===== config.mk =====
export PLATFORM = asap7
export DESIGN_NAME = muldiv_ctrl_flat
export DESIGN_NICKNAME = d
export VERILOG_FILES = /design/src/rtl/muldiv_pkg.sv /design/src/rtl/muldiv_if.sv /design/src/rtl/muldiv_step.sv /design/src/rtl/muldiv_ctrl.sv /design/src/flat_wrapper.sv
export SDC_FILE = /design/constraint.sdc
export NUM_CORES = 1
export LEC_CHECK = 0
export BUFFER_PORTS_ARGS = -buffer_cell BUFx2_ASAP7_75t_R
export CORE_AREA = 1 1 28.4 28.6
export CORNER = BC
export CTS_CLUSTER_DIAMETER = 10
export CTS_CLUSTER_SIZE = 8
export DETAILED_ROUTE_END_ITERATION = 8
export DIE_AREA = 0 0 29.4 29.6
export PLACE_DENSITY = 0.47
export REMOVE_ABC_BUFFERS = 1
export SYNTH_ARGS = -nofsm -noshare
export SYNTH_HDL_FRONTEND = slang
export SYNTH_HIERARCHICAL = 1
export SYNTH_MINIMUM_KEEP_SIZE = 0
export SYNTH_SLANG_ARGS = --single-unit

===== constraint.sdc =====
# times in ps, capacitances in fF
create_clock -name clk -period 430 [get_ports clk]
set_clock_uncertainty 10 [all_clocks]
set_input_delay 0 -clock clk [delete_from_list [all_inputs] [get_ports clk]]
set_output_delay 0 -clock clk [all_outputs]
set_load 1 [all_outputs]

===== src/rtl/muldiv_pkg.sv =====
// Shared types and constants for the iterative multiply/divide unit.
package muldiv_pkg;

   localparam int unsigned XLEN     = 32;
   localparam int unsigned ITER_CNT = 32;
   localparam int unsigned CNT_W    = $clog2(ITER_CNT);
   localparam logic [XLEN-1:0] DIV0_QUOT = 32'hFFFF_FFFF;

   typedef enum logic [1:0] {
      OP_MULT  = 2'b00,
      OP_MULTU = 2'b01,
      OP_DIV   = 2'b10,
      OP_DIVU  = 2'b11
   } op_e;

   typedef enum logic [1:0] {
      S_IDLE = 2'b00,
      S_RUN  = 2'b01,
      S_FIX  = 2'b10,
      S_DONE = 2'b11
   } state_e;

   // Magnitude of x when treated as signed; x unchanged for unsigned ops.
   function automatic logic [XLEN-1:0] magnitude(input logic [XLEN-1:0] x, input logic is_signed);
      return (is_signed && x[XLEN-1]) ? -x : x;
   endfunction

endpackage


===== src/rtl/muldiv_if.sv =====
// Pipeline-side handshake and HI/LO access for muldiv_ctrl.
interface muldiv_if;
   import muldiv_pkg::*;

   logic            start;
   logic [1:0]      op;
   logic [XLEN-1:0] in1;
   logic [XLEN-1:0] in2;
   logic            flush;
   logic            wr_hi;
   logic            wr_lo;
   logic [XLEN-1:0] wdata;
   logic            busy;
   logic            done;
   logic [XLEN-1:0] hi;
   logic [XLEN-1:0] lo;

   modport master (
      output start, op, in1, in2, flush, wr_hi, wr_lo, wdata,
      input  busy, done, hi, lo
   );

   modport slave (
      input  start, op, in1, in2, flush, wr_hi, wr_lo, wdata,
      output busy, done, hi, lo
   );

endinterface


===== src/rtl/muldiv_step.sv =====
// One iteration on {acc, q}: shift-add multiply, or restoring shift-subtract
// divide when built with MULDIV_DIV_EN.
module muldiv_step
   import muldiv_pkg::*;
(
   input  logic            is_div,
   input  logic [XLEN-1:0] acc,
   input  logic [XLEN-1:0] q,
   input  logic [XLEN-1:0] b,
   output logic [XLEN-1:0] acc_nxt,
   output logic [XLEN-1:0] q_nxt
);

   logic [XLEN:0] sum;
`ifdef MULDIV_DIV_EN
   logic [XLEN:0] rem;
`else
   logic unused_is_div;
   assign unused_is_div = is_div;
`endif

   always_comb begin
      sum = {1'b0, acc} + {1'b0, b};
      // Multiplier bits leave q from the bottom while product bits enter from the top.
      if (q[0]) begin
         acc_nxt = sum[XLEN:1];
         q_nxt   = {sum[0], q[XLEN-1:1]};
      end else begin
         acc_nxt = {1'b0, acc[XLEN-1:1]};
         q_nxt   = {acc[0], q[XLEN-1:1]};
      end
`ifdef MULDIV_DIV_EN
      rem = {acc, q[XLEN-1]};
      if (is_div) begin
         if (rem >= {1'b0, b}) begin
            acc_nxt = rem[XLEN-1:0] - b;
            q_nxt   = {q[XLEN-2:0], 1'b1};
         end else begin
            acc_nxt = rem[XLEN-1:0];
            q_nxt   = {q[XLEN-2:0], 1'b0};
         end
      end
`endif
   end

endmodule


===== src/rtl/muldiv_ctrl.sv =====
// Iterative MIPS-style HI/LO multiply/divide controller.
// Divide datapath present only when MULDIV_DIV_EN is defined.
//
// state  | meaning
// IDLE   | no operation, HI/LO writable, start accepted
// RUN    | 32 shift-add / shift-subtract iterations on magnitudes
// FIX    | sign correction, HI/LO written at end of cycle
// DONE   | one-cycle result pulse, HI/LO writable, start accepted
module muldiv_ctrl
   import muldiv_pkg::*;
(
   input  logic    clk,
   input  logic    reset,
   muldiv_if.slave bus
);

   state_e            state_q, state_d;
   logic [CNT_W-1:0]  cnt_q, cnt_d;
   logic [XLEN-1:0]   acc_q, acc_d;
   logic [XLEN-1:0]   q_q, q_d;
   logic [XLEN-1:0]   b_q, b_d;
   logic [XLEN-1:0]   hi_q, hi_d;
   logic [XLEN-1:0]   lo_q, lo_d;
   logic              is_div_q, is_div_d;
   logic              neg_lo_q, neg_lo_d;
   logic              neg_hi_q, neg_hi_d;
   logic              div0_q, div0_d;

   logic [XLEN-1:0]   step_acc, step_q;
   logic              accept;
   logic              signed_op;
   logic [2*XLEN-1:0] prod;
`ifdef MULDIV_DIV_EN
   logic [XLEN-1:0]   quo, rem;
`else
   logic              unused_div;
   assign unused_div = neg_hi_q ^ div0_q;
`endif

   muldiv_step u_step (
      .is_div  (is_div_q),
      .acc     (acc_q),
      .q       (q_q),
      .b       (b_q),
      .acc_nxt (step_acc),
      .q_nxt   (step_q)
   );

   always_comb begin
      state_d  = state_q;
      cnt_d    = cnt_q;
      acc_d    = acc_q;
      q_d      = q_q;
      b_d      = b_q;
      hi_d     = hi_q;
      lo_d     = lo_q;
      is_div_d = is_div_q;
      neg_lo_d = neg_lo_q;
      neg_hi_d = neg_hi_q;
      div0_d   = div0_q;
      prod     = '0;
`ifdef MULDIV_DIV_EN
      quo      = '0;
      rem      = '0;
`endif
      signed_op = (bus.op == OP_MULT) || (bus.op == OP_DIV);
      accept    = ((state_q == S_IDLE) || (state_q == S_DONE)) && bus.start && !bus.flush;

      case (state_q)
         S_IDLE, S_DONE: begin
            state_d = S_IDLE;
            if (accept) begin
               state_d  = S_RUN;
               cnt_d    = CNT_W'(ITER_CNT - 1);
               acc_d    = '0;
               q_d      = magnitude(bus.in1, signed_op);
               b_d      = magnitude(bus.in2, signed_op);
               is_div_d = bus.op[1];
               neg_lo_d = signed_op && (bus.in1[XLEN-1] ^ bus.in2[XLEN-1]);
               neg_hi_d = bus.op[1] ? (signed_op && bus.in1[XLEN-1])
                                    : (signed_op && (bus.in1[XLEN-1] ^ bus.in2[XLEN-1]));
               div0_d   = bus.op[1] && (bus.in2 == '0);
            end
            if (bus.wr_hi) hi_d = bus.wdata;
            if (bus.wr_lo) lo_d = bus.wdata;
         end
         S_RUN: begin
            acc_d = step_acc;
            q_d   = step_q;
            if (cnt_q == '0) state_d = S_FIX;
            else             cnt_d   = cnt_q - CNT_W'(1);
         end
         S_FIX: begin
            state_d = S_DONE;
            if (!bus.flush) begin
               if (!is_div_q) begin
                  prod = {acc_q, q_q};
                  if (neg_lo_q) prod = -prod;
                  hi_d = prod[2*XLEN-1:XLEN];
                  lo_d = prod[XLEN-1:0];
               end
`ifdef MULDIV_DIV_EN
               else begin
                  quo  = neg_lo_q ? -q_q : q_q;
                  rem  = neg_hi_q ? -acc_q : acc_q;
                  // A zero divisor leaves the dividend magnitude in acc, so rem is in1.
                  lo_d = div0_q ? DIV0_QUOT : quo;
                  hi_d = rem;
               end
`endif
            end
         end
         default: state_d = S_IDLE;
      endcase

      if (bus.flush) state_d = S_IDLE;
   end

   always_ff @(posedge clk or posedge reset) begin
      if (reset) begin
         state_q  <= S_IDLE;
         cnt_q    <= '0;
         acc_q    <= '0;
         q_q      <= '0;
         b_q      <= '0;
         hi_q     <= '0;
         lo_q     <= '0;
         is_div_q <= 1'b0;
         neg_lo_q <= 1'b0;
         neg_hi_q <= 1'b0;
         div0_q   <= 1'b0;
      end else begin
         state_q  <= state_d;
         cnt_q    <= cnt_d;
         acc_q    <= acc_d;
         q_q      <= q_d;
         b_q      <= b_d;
         hi_q     <= hi_d;
         lo_q     <= lo_d;
         is_div_q <= is_div_d;
         neg_lo_q <= neg_lo_d;
         neg_hi_q <= neg_hi_d;
         div0_q   <= div0_d;
      end
   end

   assign bus.busy = (state_q == S_RUN) || (state_q == S_FIX);
   assign bus.done = (state_q == S_DONE);
   assign bus.hi   = hi_q;
   assign bus.lo   = lo_q;

endmodule


===== src/flat_wrapper.sv =====
// flat-port wrapper written by rule: the top's interface ports become plain ports
module muldiv_ctrl_flat import muldiv_pkg::*;
  (clk, reset, bus_start, bus_op, bus_in1, bus_in2, bus_flush, bus_wr_hi, bus_wr_lo, bus_wdata, bus_busy, bus_done, bus_hi, bus_lo);
  muldiv_if bus_i ();
  input  logic clk;
  input  logic reset;
  input wire logic [$bits(bus_i.start)-1:0] bus_start;
  input wire logic [$bits(bus_i.op)-1:0] bus_op;
  input wire logic [$bits(bus_i.in1)-1:0] bus_in1;
  input wire logic [$bits(bus_i.in2)-1:0] bus_in2;
  input wire logic [$bits(bus_i.flush)-1:0] bus_flush;
  input wire logic [$bits(bus_i.wr_hi)-1:0] bus_wr_hi;
  input wire logic [$bits(bus_i.wr_lo)-1:0] bus_wr_lo;
  input wire logic [$bits(bus_i.wdata)-1:0] bus_wdata;
  output wire logic [$bits(bus_i.busy)-1:0] bus_busy;
  output wire logic [$bits(bus_i.done)-1:0] bus_done;
  output wire logic [$bits(bus_i.hi)-1:0] bus_hi;
  output wire logic [$bits(bus_i.lo)-1:0] bus_lo;
  assign bus_i.start = bus_start;
  assign bus_i.op = bus_op;
  assign bus_i.in1 = bus_in1;
  assign bus_i.in2 = bus_in2;
  assign bus_i.flush = bus_flush;
  assign bus_i.wr_hi = bus_wr_hi;
  assign bus_i.wr_lo = bus_wr_lo;
  assign bus_i.wdata = bus_wdata;
  assign bus_busy = bus_i.busy;
  assign bus_done = bus_i.done;
  assign bus_hi = bus_i.hi;
  assign bus_lo = bus_i.lo;
  muldiv_ctrl u_core (.clk(clk), .reset(reset), .bus(bus_i));
endmodule

Word-level counts from Yosys, hierarchy flattened
Cells that the tools add are included.
{ "word_totals": {"romBits": 0, "ramBits": 0, "n_memories": 0, "word_cells": 70, "output_inout_bits": 66, "latchBits": 0, "input_bits": 104, "ff_bits": 169} }
{ "classes": {"add_sub_neg": 5, "eq_ne": 11, "reduce_logical": 20, "mux": 24, "order_cmp": 0, "n_mul": 0, "n_bitwise": 1, "div": 0, "shift": 0} }
{ "ops": {"columns": ["operator", "count"], "rows": [
  ["$mux 32", 12],
  ["$pmux 32 s2", 4],
  ["$mux 64", 1],
  ["$neg 32->32", 2],
  ["$neg 64->64", 1],
  ["$add 32x32->33", 1],
  ["$mux 5", 2],
  ["$ne 2x2->1 const B", 5],
  ["$pmux 5 s2", 1],
  ["$reduce_and 4->1", 2],
  ["$eq 2x2->1 const B", 3],
  ["$pmux 2 s3", 1],
  ["$logic_and 1x1->1", 5],
  ["$logic_not 5->1", 1],
  ["$sub 5x1->5 const B", 1],
  ["$logic_not 2->1", 2],
  ["$mux 2", 2],
  ["$reduce_and 2->1", 2],
  ["$reduce_bool 2->1", 2],
  ["$logic_or 1x1->1", 3],
  ["$ne 3x2->1 const B", 1],
  ["$reduce_and 3->1", 1],
  ["$eq 2x1->1 const B", 1],
  ["$ne 2x1->1 const B", 1],
  ["other kinds (4)", 4]
]} }

Depth between registers and ports, before layout
Gate-level depths: netlist of the first run.
{ "depth": {"ltp_word": 7, "depth_mapped": 11, "depth_no_buf": 11} }

Cells and area by module
The synthesis of the first run kept the hierarchy.
{ "modules_own_cells": {"columns": ["module", "cells_each", "area_per_inst_um2", "instances", "seq_area_each_um2"], "rows": [
  ["muldiv_ctrl", 1222, 165.541, 1, 64.065],
  ["muldiv_step", 477, 49.601, 1, 0.000]
]} }

Worst setup path after synthesis of the first run
No wires, ideal clock.
{ "synth_timing": {"path_type": "reg-to-reg", "start": "reg u_core.acc_q[0]", "end": "reg u_core.acc_q[25]", "path_buffers": 0, "required_ps": 414.3, "path_slack_ps": 135.8, "period_less_slack_ps": 294.2, "setup_time_ps": 5.7, "stages_incl_launch_ff": 12, "arrival_ps": 278.5, "path_cell_list": "DFFASRHQNx1 -> INVx1 -> AND2x2 -> FAx1 -> MAJx2 -> AO211x2 -> NAND2x1 -> AO21x1 -> OA211x2 -> AO21x1 -> OR4x1 -> AO32x1"} }
{ "synth_via": {"elab_chain_cells": 3} }
{ "synth_rtl": {"columns": ["item", "line", "source"], "rows": [
  ["start, declared", "muldiv_ctrl.sv:19", "logic [XLEN-1:0] acc_q, acc_d;"],
  ["start signal, assigned", "muldiv_ctrl.sv:123", "acc_q <= '0;"],
  ["start signal, assigned", "muldiv_ctrl.sv:135", "acc_q <= acc_d;"],
  ["$add 32x32->33", "muldiv_step.sv:23", "sum = {1'b0, acc} + {1'b0, b};"],
  ["$mux 32", "muldiv_step.sv:25", "if (q[0]) begin"],
  ["net u_core.step_acc[25]", "muldiv_ctrl.sv:29", "logic [XLEN-1:0] step_acc, step_q;"],
  ["$pmux 32 s2", "muldiv_ctrl.sv:69", "case (state_q)"]
]} }
The timed path passes the listed nets, and every way through them passes these cells.
A chain may end at the register's enable or synchronous reset.

Worst setup path after layout of the first run
{ "layout_timing": {"start": "reg u_core.state_q[0]", "end": "reg u_core.b_q[25]"} }
{ "layout_via": {"elab_chain_cells": 5, "word_cells_on_any_way": 7, "classes_between": "eq/ne: 1; reduce/logical: 6"} }
{ "layout_rtl": {"columns": ["item", "line", "source"], "rows": [
  ["start, declared", "muldiv_ctrl.sv:17", "state_e state_q, state_d;"],
  ["start signal, assigned", "muldiv_ctrl.sv:133", "state_q <= state_d;"],
  ["$eq 2x2->1 or $logic_not 2->1 (tied branches)", "muldiv_ctrl.sv:67, muldiv_ctrl.sv:69", null],
  ["$logic_or 1x1->1", "muldiv_ctrl.sv:67", "accept = ((state_q == S_IDLE) || (state_q == S_DONE)) && bus.start && !bus.flush;"],
  ["$logic_and 1x1->1 (2 in a row)", "muldiv_ctrl.sv:67", null],
  ["$reduce_and 2->1 (no line) (*)", null, null],
  ["end signal, assigned", "muldiv_ctrl.sv:125", "b_q <= '0;"],
  ["end signal, assigned", "muldiv_ctrl.sv:137", "b_q <= b_d;"],
  ["end, declared", "muldiv_ctrl.sv:21", "logic [XLEN-1:0] b_q, b_d;"]
]} }
Mark *: on every way between the ends. The rest lies on a longest branch, timed or not.

==> impl_metrics.toml, run 1 <==
[grt]
grt_util_all_layers = 0.09112
grt_pass1_wl_microns = 9867
grt_use_m4 = 0.01985
grt_max_degree = 74
gr-total-overflow = 0
m3_usage = 0.1793
grt_pass1_vias = 17360
top_usage_layer = "M2"
m2_usage = 0.2277

[yosys]
synth_area_sq_um = 215.1
yosysTopAreaCellShare = 0.2978
synth_fa_ha_area_frac = 0.01803
ys_seq_area_frac = 0.2978
synth-compound-area-share = 0.2339
synth_area_leaders = "DFFASRHQNx1 30%, XNOR2x2 7.5%, AO21x1 5.9%"
yosysMostFrequentCell = "INVx1"
synth-seq-cells = 169
synthXorXnorAreaFrac = 0.1307
yosys.area.top_type = "DFFASRHQNx1"
synth_cells = 1699
ys_async_sr_fraction = 1.000
yosys-top-cells-count = "196 x INVx1, 169 x DFFASRHQNx1, 145 x AO21x1, 119 x BUFx2, 110 x AND2x2"
synth_warnings = 34
synth_cell_type_count = 42
synth_ff_type = "DFFASRHQNx1"
synth-simple-area-share = 0.2364
synth_comb_area_leader = "simple AND/OR/NAND/NOR gates"
syn_area_per_cell_sq_um = 0.1266

[drt]
wire_per_inst_microns = 2.463
route.detailed.drc = 0
route.m4.wl_microns = 448
drt_first_pass_iters = 5
wl_m2_microns = 2917
vias_per_cell = 7.130
vias = 19230
drt_wl_total_microns = 6644
drt-initial-drc-count = 341
drtAntennaViolNets = 0
wl_m3_microns = 3149

[placed_design]
dpl.cell_count = 2188
gp_congestion = 0.5806
postPlaceCellArea_sq_um = 235.5
dpl.hpwl_microns = 4989
numPortBuffers = 169

[sta]
setup_viol = 0
finalHoldViolations = 0
slew_headroom = 0.2642
rsz0062_at_grt = "no"
final.setup.tns_ps = 0
fmax_ghz = 2.704
post-route-min-period_ps = 369.9
finalCritPeriodShare = 0.8602
slew_violations = 0
worst-slew-pin-transition_ps = 235.5

[power_and_ir_drop]
p_leak_nw = 162.5
vdd_drop_max_mv = 5.933
p_per_area_nw_per_um2 = 17550

[clock_network]
cts_tree = "built"
root_buffer = "BUFx8"
cts_buffer_depth = 2
htree_levels = 4
postCtsSetupBuffers = 0
cts-resized-gates = 0
cts.clk_slew.worst_paths_ps = 12
cts_buffers = 17
clk_latency_ps = 64
clock-sinks = 169

[floorplan]
fp.dieH_microns = 29.60
row_count = 101
die-area_sq_um = 870.2
start_util = 0.2887
die_w_microns = 29.40
num_io_pins = 170
core_sq_um = 745.1

[worst_setup_path]
path_class = "flop to flop"
rrSetupSlack_ps = 60
required_ps = 478
end_kind = "flop"
critPathMaxFanout = 50
cp.arrival_ps = 418
startpoint_type = "flop"

[flow_run]
maxCapViolations = 0

[cells_and_area]
num-nets-final = 2536
syn2layout_area_growth_pct = 29.27
num_antenna_cells = 0
postLayoutCellArea_sq_um = 278.1
finalNonFillerCells = 2697
final_layout_size_suffix_gt1_frac = 0.4869
fin_util = 0.3732

[worst_hold_path]
hold_path_class = "input pin to flop"

[outcome]
status = "finished clean"
state kept, by name, summed over array words and instances (netlist names):
signal           flops
u_core/b_q          32
u_core/cnt_q         5
u_core/acc_q        32
u_core/bus.lo       32
u_core/is_div_q      1
u_core/neg_lo_q      1
u_core/state_q       2
u_core/q_q          32
u_core/bus.hi       32
per-stage QoR:
step | power (mW) | hold WS (ps) | setup WS, ps
final | 4.880 | 2.908 | 60.12
after global routing | 5.052 | 0.1607 | 53.89
after CTS | 4.864 | -30.90 | 95.77
after detailed placement | 3.958 | 10.32 | 105.9
after global placement | 3.949 | 9.781 | 107.7
after floorplan | 3.459 | -5.487 | -129.6
what timing repair did:
item / in CTS / in global routing
hold buffers: 445 / 32
endpoints found under the setup margin: 0 / 0
endpoints found under the hold margin: 210 / 29
where the power goes:
group          leakage [nW]  switching [mW]  internal (mW)  total [mW]
Clock                  6.61           0.298          0.392       0.690
Sequential             19.6           0.240          0.878        1.12
Combinational           136            1.44           1.63        3.07
cells by family after synthesis:
group           count (synthesis)
compound gates                453
xor+xnor                      175
fa+ha+maj                      29
buf+inv                       321
flops                         169
other cells                     1
simple gates                  551
cell type report:
type,count,area (sq um)
Tap cell,253,7.377
Tie cell,169,7.392
Clock buffer,19,5.555
Sequential cell,169,64.06
Multi-Input combinational cell,1208,133.2
Inverter,196,8.602
Timing Repair Buffer,670,49.60
Fill cell,3818,467.0
Clock inverter,13,2.318
per-layer routing:
metal | part of all wire | vias up
M7 | 0 | -
M4 | 0.067 | 121
M2 | 0.44 | 10890
M3 | 0.47 | 973
M6 | 0 | 0
M5 | 0.019 | 0
M1 | - | 7243
worst max-delay path, cell delays in order (launching register included):
cell	delay, ps
DFFASRHQNx1	69
INVx1	26
AND2x2	37
OR4x1	37
BUFx6f	20
OR3x1	45
BUFx2	15
AND4x2	13
BUFx2	12
BUFx2	12
path summary, 6_finish.rpt:
path,from,end,cells after the start
setup reg to reg,u_core/state_q[0]$_DFFE_PP0P_,u_core/b_q[25]$_DFFE_PP0P_,9
max in group asynchronous,reset,u_core/cnt_q[2]$_DFFE_PP0P_,7
hold / removal,bus_in2[9],u_core/b_q[9]$_DFFE_PP0P_,7
min in group asynchronous,reset,u_core/acc_q[18]$_DFFE_PP0P_,6
setup / recovery,u_core/state_q[0]$_DFFE_PP0P_,u_core/b_q[25]$_DFFE_PP0P_,9
hold reg to reg,u_core/cnt_q[3]$_DFFE_PP0P_,u_core/cnt_q[3]$_DFFE_PP0P_,1
cell usage in the layout, fill, tap and decap left out, types with 63 or more instances in the layout:
master         n
AND4x1        67
DFFASRHQNx1  169
BUFx2        647
AND2x2       110
TIEHIx1      169
INVx1        195
XNOR2x2      101
XOR2x2        70
AND3x1        92
OA21x2        83
NAND2x1       99
AO21x1       145
OR3x1         63
Power figures use the tool's default switching activity.
==> inputs of run 2 (changes only) <==
Settings changed: CORE_AREA 1 1 28.4 28.6 to 1 1 21.9 22.1, DIE_AREA 0 0 29.4 29.6 to 0 0 22.9 23.1, PLACE_DENSITY 0.47 to 0.71.
==> impl_metrics.toml, run 2 (synthesis results as in run 1) <==
[clock_network]
cts_buffers = 17
clk_latency_ps = 66
postCtsSetupBuffers = 0
root_buffer = "BUFx4"
clock-sinks = 169
cts_buffer_depth = 2
htree_levels = 4
cts_tree = "built"
cts.clk_slew.worst_paths_ps = 14

[sta]
worst-slew-pin-transition_ps = 236.2
fmax_ghz = 2.521
rsz0062_at_grt = "no"
slew_headroom = 0.2619
final.setup.tns_ps = 0
slew_violations = 0
finalCritPeriodShare = 0.9224
post-route-min-period_ps = 396.6
fin_ws_ps = 33.39
finalHoldViolations = 0
setup_viol = 0

[floorplan]
core_sq_um = 433.3
fp.dieH_microns = 23.10
die-area_sq_um = 529.0
start_util = 0.4965
row_count = 77
die_w_microns = 22.90
num_io_pins = 170

[cells_and_area]
fin_util = 0.6335
final_common_cell = "BUFx2"
num-nets-final = 2560
final_layout_size_suffix_gt1_frac = 0.4919
syn2layout_area_growth_pct = 27.60
layout_common_cells = "680 x BUFx2, 195 x INVx1, 169 x DFFASRHQNx1, 169 x TIEHIx1, 145 x AO21x1"
num_antenna_cells = 0

[drt]
drt_first_pass_iters = 6
wire_per_inst_microns = 2.311
route.detailed.drc = 0
vias = 19790
drtAntennaViolNets = 0
vias_per_cell = 7.548
drt-initial-drc-count = 494
drt_wl_total_microns = 6060

[worst_setup_path]
startpoint_type = "flop"
crit_path_cell_trace = "INVx1 -> BUFx3 -> NAND2x1 -> AND4x1 -> BUFx6f -> AND3x1 -> NAND2x1 -> BUFx2 -> AND4x2 -> BUFx2 -> BUFx2"
required_ps = 471
critPathTopFamily = "buffers and inverters"
end_kind = "flop"
timing.critical_path.mode_cell = "BUFx2"
path_class = "flop to flop"
slowest_stage = "DFFASRHQNx1"
r2r.worst_path.cells = 11
critPathBufInv = 6
crit_path_max_incr_delay_ps = 70
critPathMaxFanout = 61
cp.arrival_ps = 437
r2r_start = "u_core/state_q[0]$_DFFE_PP0P_"
rr_endpoint = "u_core/b_q[25]$_DFFE_PP0P_"
rrSetupSlack_ps = 33

[power_and_ir_drop]
p_leak_nw = 161.2
vdd_drop_max_mv = 5.659
p_per_area_nw_per_um2 = 17200

[grt]
grt_max_degree = 64
grt_pass1_wl_microns = 9069
grt_util_all_layers = 0.1329
gr-total-overflow = 0
grt_pass1_vias = 17350

[placed_design]
numPortBuffers = 169
place_ws_ps = 87.69
gp_congestion = 0.6151
dpl.hpwl_microns = 4279

[flow_run]
maxCapViolations = 0

[outcome]
status = "finished clean"

[worst_hold_path]
hold_path_class = "input pin to asynchronous set/reset pin"
[run 2: cell types whose count changed in the layout (fill, tap and decap cells not counted), sizes merged]
cell / delta
CKINVDC: -3
BUF: +27
[run 2: worst max path at each step]
stage	start	to	slack (ps)	cells after the start
after floorplan	u_core/state_q[1]$_DFFE_PP0P_	u_core/b_q[25]$_DFFE_PP0P_	-130	6
after global placement	u_core/state_q[0]$_DFFE_PP0P_	u_core/q_q[23]$_DFFE_PP0P_	95	6
after detailed placement	u_core/state_q[0]$_DFFE_PP0P_	u_core/q_q[30]$_DFFE_PP0P_	88	6
after CTS	u_core/state_q[0]$_DFFE_PP0P_	u_core/q_q[30]$_DFFE_PP0P_	68	7
after global routing	u_core/state_q[0]$_DFFE_PP0P_	u_core/b_q[25]$_DFFE_PP0P_	31	11
final	u_core/state_q[0]$_DFFE_PP0P_	u_core/b_q[25]$_DFFE_PP0P_	33	11
[run 2: final cells by class]
class                   count  area [sq um]
inverters                 196         8.602
fillers                  2186         158.8
flip-flops and latches    169         64.06
tie cells                 169         7.392
clock inverters            10         1.400
multi-input cells        1208         133.2
clock buffers              22         4.257
repair buffers            694         51.10
well taps                 154         4.491
[run 2: routing by layer]
layer | vias to the layer above | wire, microns | GRT usage
M1 | 7295 | - | -
M2 | 10690 | 2139 | 0.3191
M3 | 1643 | 2991 | 0.2706
M4 | 159 | 765 | 0.02676
M5 | 2 | 160 | 0.03097
M6 | 0 | 3 | 0
M7 | - | 0 | 0
[run 2: timing repair]
action                    CTS  global route
hold buffers              423            87
hold endpoints to repair  199            56
gates resized for setup     0             0
[run 2: worst min-delay path: cells and delay by family]
kind	cells	cell delay (ps)
buffers and inverters	8	101
[run 2: metrics by stage]
| step | hold slack, ps | instance area, sq um | power, mW | instances |
|---|---|---|---|---|
| 6_report | 1.585 | 274.5 | 4.722 | 2622 |
| 5_1_grt | -0.1399 | 274.5 | 4.857 | 2622 |
| 4_1_cts | -38.03 | 268.2 | 4.642 | 2535 |
| 3_5_place_dp | 7.541 | 231.7 | 3.889 | 2080 |
| 3_3_place_gp | 7.870 | 231.7 | 3.867 | 2080 |
| 2_1_floorplan | -5.487 | 213.2 | 3.459 | 1742 |
[run 2: power by group]
part / switching, mW / total [mW] / leakage, nW / internal [mW]
clock: 0.254 / 0.546 / 4.78 / 0.292
combinational: 1.42 / 3.06 / 137 / 1.64
sequential: 0.240 / 1.12 / 19.6 / 0.876
==> inputs of run 3 (changes only) <==
Settings changed: CORE_AREA 1 1 21.9 22.1 to 1 1 25.9 26.1, DIE_AREA 0 0 22.9 23.1 to 0 0 26.9 27.1, PLACE_DENSITY 0.71 to 0.54.
==> impl_metrics.toml, run 3 (synthesis results as in run 1) <==
[outcome]
status = "finished clean"

[worst_setup_path]
r2r_start = "u_core/state_q[0]$_DFFE_PP0P_"
r2r.worst_path.cells = 7
rr_endpoint = "u_core/q_q[30]$_DFFE_PP0P_"
startpoint_type = "flop"
end_kind = "flop"
rrSetupSlack_ps = 49
path_class = "flop to flop"
critPathMaxFanout = 63
cp.arrival_ps = 426
required_ps = 475

[sta]
rsz0062_at_grt = "no"
post-route-min-period_ps = 380.6
setup_viol = 0
slew_violations = 0
finalHoldViolations = 0
worst-slew-pin-transition_ps = 191.1
slew_headroom = 0.4027
fmax_ghz = 2.627
fin_ws_ps = 49.39
finalCritPeriodShare = 0.8851

[power_and_ir_drop]
p_per_area_nw_per_um2 = 17660
comb_power_share = 0.628
p_leak_nw = 161.9
p_switching_mw = 1.959
finalPower_mw = 4.855
pwr-share-clk = 0.142
p_sw_frac = 0.4035
internal_power_mw = 2.896
vdd_drop_max_mv = 5.024
power_frac_seq = 0.230

[cells_and_area]
layout_common_cells = "647 x BUFx2, 195 x INVx1, 169 x DFFASRHQNx1, 169 x TIEHIx1, 145 x AO21x1"
final_layout_size_suffix_gt1_frac = 0.4850
num_antenna_cells = 0
syn2layout_area_growth_pct = 27.79
multi_input_area_sq_um = 133.2
finalNonFillerCells = 2619
fin_util = 0.4456
sequential_cell_area_sq_um = 64.06
fillers = 3208
num-nets-final = 2528
final_common_cell = "BUFx2"

[placed_design]
gp_congestion = 0.6014
dpl.hpwl_microns = 4672
place_ws_ps = 77.39
dpl.cell_count = 2110
numPortBuffers = 169

[drt]
drtAntennaViolNets = 0
drt_first_pass_iters = 4
vias_per_cell = 7.375
route.detailed.drc = 0
drt-initial-drc-count = 507
vias = 19310
wire_per_inst_microns = 2.396
drt_wl_total_microns = 6275

[floorplan]
die_w_microns = 26.90
row_count = 92
fp.dieH_microns = 27.10
die-area_sq_um = 729.0
core_sq_um = 617.0
start_util = 0.3487
num_io_pins = 170

[clock_network]
root_buffer = "BUFx8"
htree_levels = 4
cts_buffer_depth = 2
clk_latency_ps = 63
clock-sinks = 169
cts_tree = "built"
cts-resized-gates = 0
cts_buffers = 17
cts.clk_slew.worst_paths_ps = 12

[worst_hold_path]
whs_path_depth = 8
min_to = "u_core/neg_lo_q$_DFFE_PP0P_"
hold_path_class = "input pin to flop"
min_from = "bus_op[0]"

[flow_run]
maxCapViolations = 0

[grt]
grt_pass1_wl_microns = 9355
gr-total-overflow = 0
grt_pass1_vias = 16900
grt_util_all_layers = 0.1020
grt_max_degree = 64
-- run 3: power by group through the flow --
| stage | sequential, mW | combinational [mW] | clock, mW |
|---|---|---|---|
| floorplan | 1.10 | 2.36 | 0 |
| global placement | 1.12 | 2.80 | 0 |
| global route | 1.13 | 3.17 | 0.714 |
| CTS | 1.11 | 3.02 | 0.695 |
| finish | 1.12 | 3.05 | 0.689 |
| detailed placement | 1.13 | 2.81 | 0 |
-- run 3: cell type report --
cell class              instances  area share
inverters                     196     0.03129
clock inverters                13    0.007053
tie cells                     169     0.02689
well taps                     184     0.01952
multi-input cells            1208      0.4845
repair buffers                662      0.1776
flip-flops and latches        169      0.2330
clock buffers                  18     0.02015
-- run 3: how the worst max path moves through the flow --
| stage | startpoint | endpoint | slack [ps] | depth (start not counted) |
|---|---|---|---|---|
| 2_1_floorplan | u_core/state_q[1]$_DFFE_PP0P_ | u_core/b_q[25]$_DFFE_PP0P_ | -130 | 6 |
| 3_3_place_gp | u_core/state_q[0]$_DFFE_PP0P_ | u_core/q_q[30]$_DFFE_PP0P_ | 79 | 6 |
| 3_5_place_dp | u_core/state_q[0]$_DFFE_PP0P_ | u_core/q_q[24]$_DFFE_PP0P_ | 77 | 6 |
| 4_1_cts | u_core/state_q[0]$_DFFE_PP0P_ | u_core/q_q[24]$_DFFE_PP0P_ | 63 | 7 |
| 5_1_grt | u_core/state_q[0]$_DFFE_PP0P_ | u_core/q_q[30]$_DFFE_PP0P_ | 37 | 7 |
| 6_report | u_core/state_q[0]$_DFFE_PP0P_ | u_core/q_q[30]$_DFFE_PP0P_ | 49 | 7 |
-- run 3: timing repair --
item                                   4_1_cts  5_1_grt
endpoints found under the hold margin      189       34
hold buffers                               430       48
setup buffers                                0        0
-- run 3: worst max-delay path, cell delays in order, from the launching register on --
cell	delay [ps]
DFFASRHQNx1	68
INVx1	46
AND2x2	46
OR4x1	39
AND2x2	55
AO32x1	48
AO21x1	17
BUFx2	14
-- run 3: routing by layer --
layer / vias up / global-route usage / routed length (microns)
M1: 7230 / - / -
M2: 10750 / 0.2516 / 2557
M3: 1200 / 0.1982 / 2965
M4: 130 / 0.02639 / 610
M5: 0 / 0.02174 / 142
M6: 0 / 0 / 0
M7: - / 0 / 0
-- run 3: per-stage QoR --
| step | setup TNS, ps | hold slack [ps] | cell area [sq um] |
|---|---|---|---|
| after floorplan | -7907 | -5.487 | 213.2 |
| after global placement | 0 | 8.164 | 232.6 |
| after detailed placement | 0 | 8.576 | 232.6 |
| after CTS | 0 | -33.36 | 271.4 |
| after global routing | 0 | -0.03555 | 274.9 |
| final | 0 | 1.823 | 274.9 |
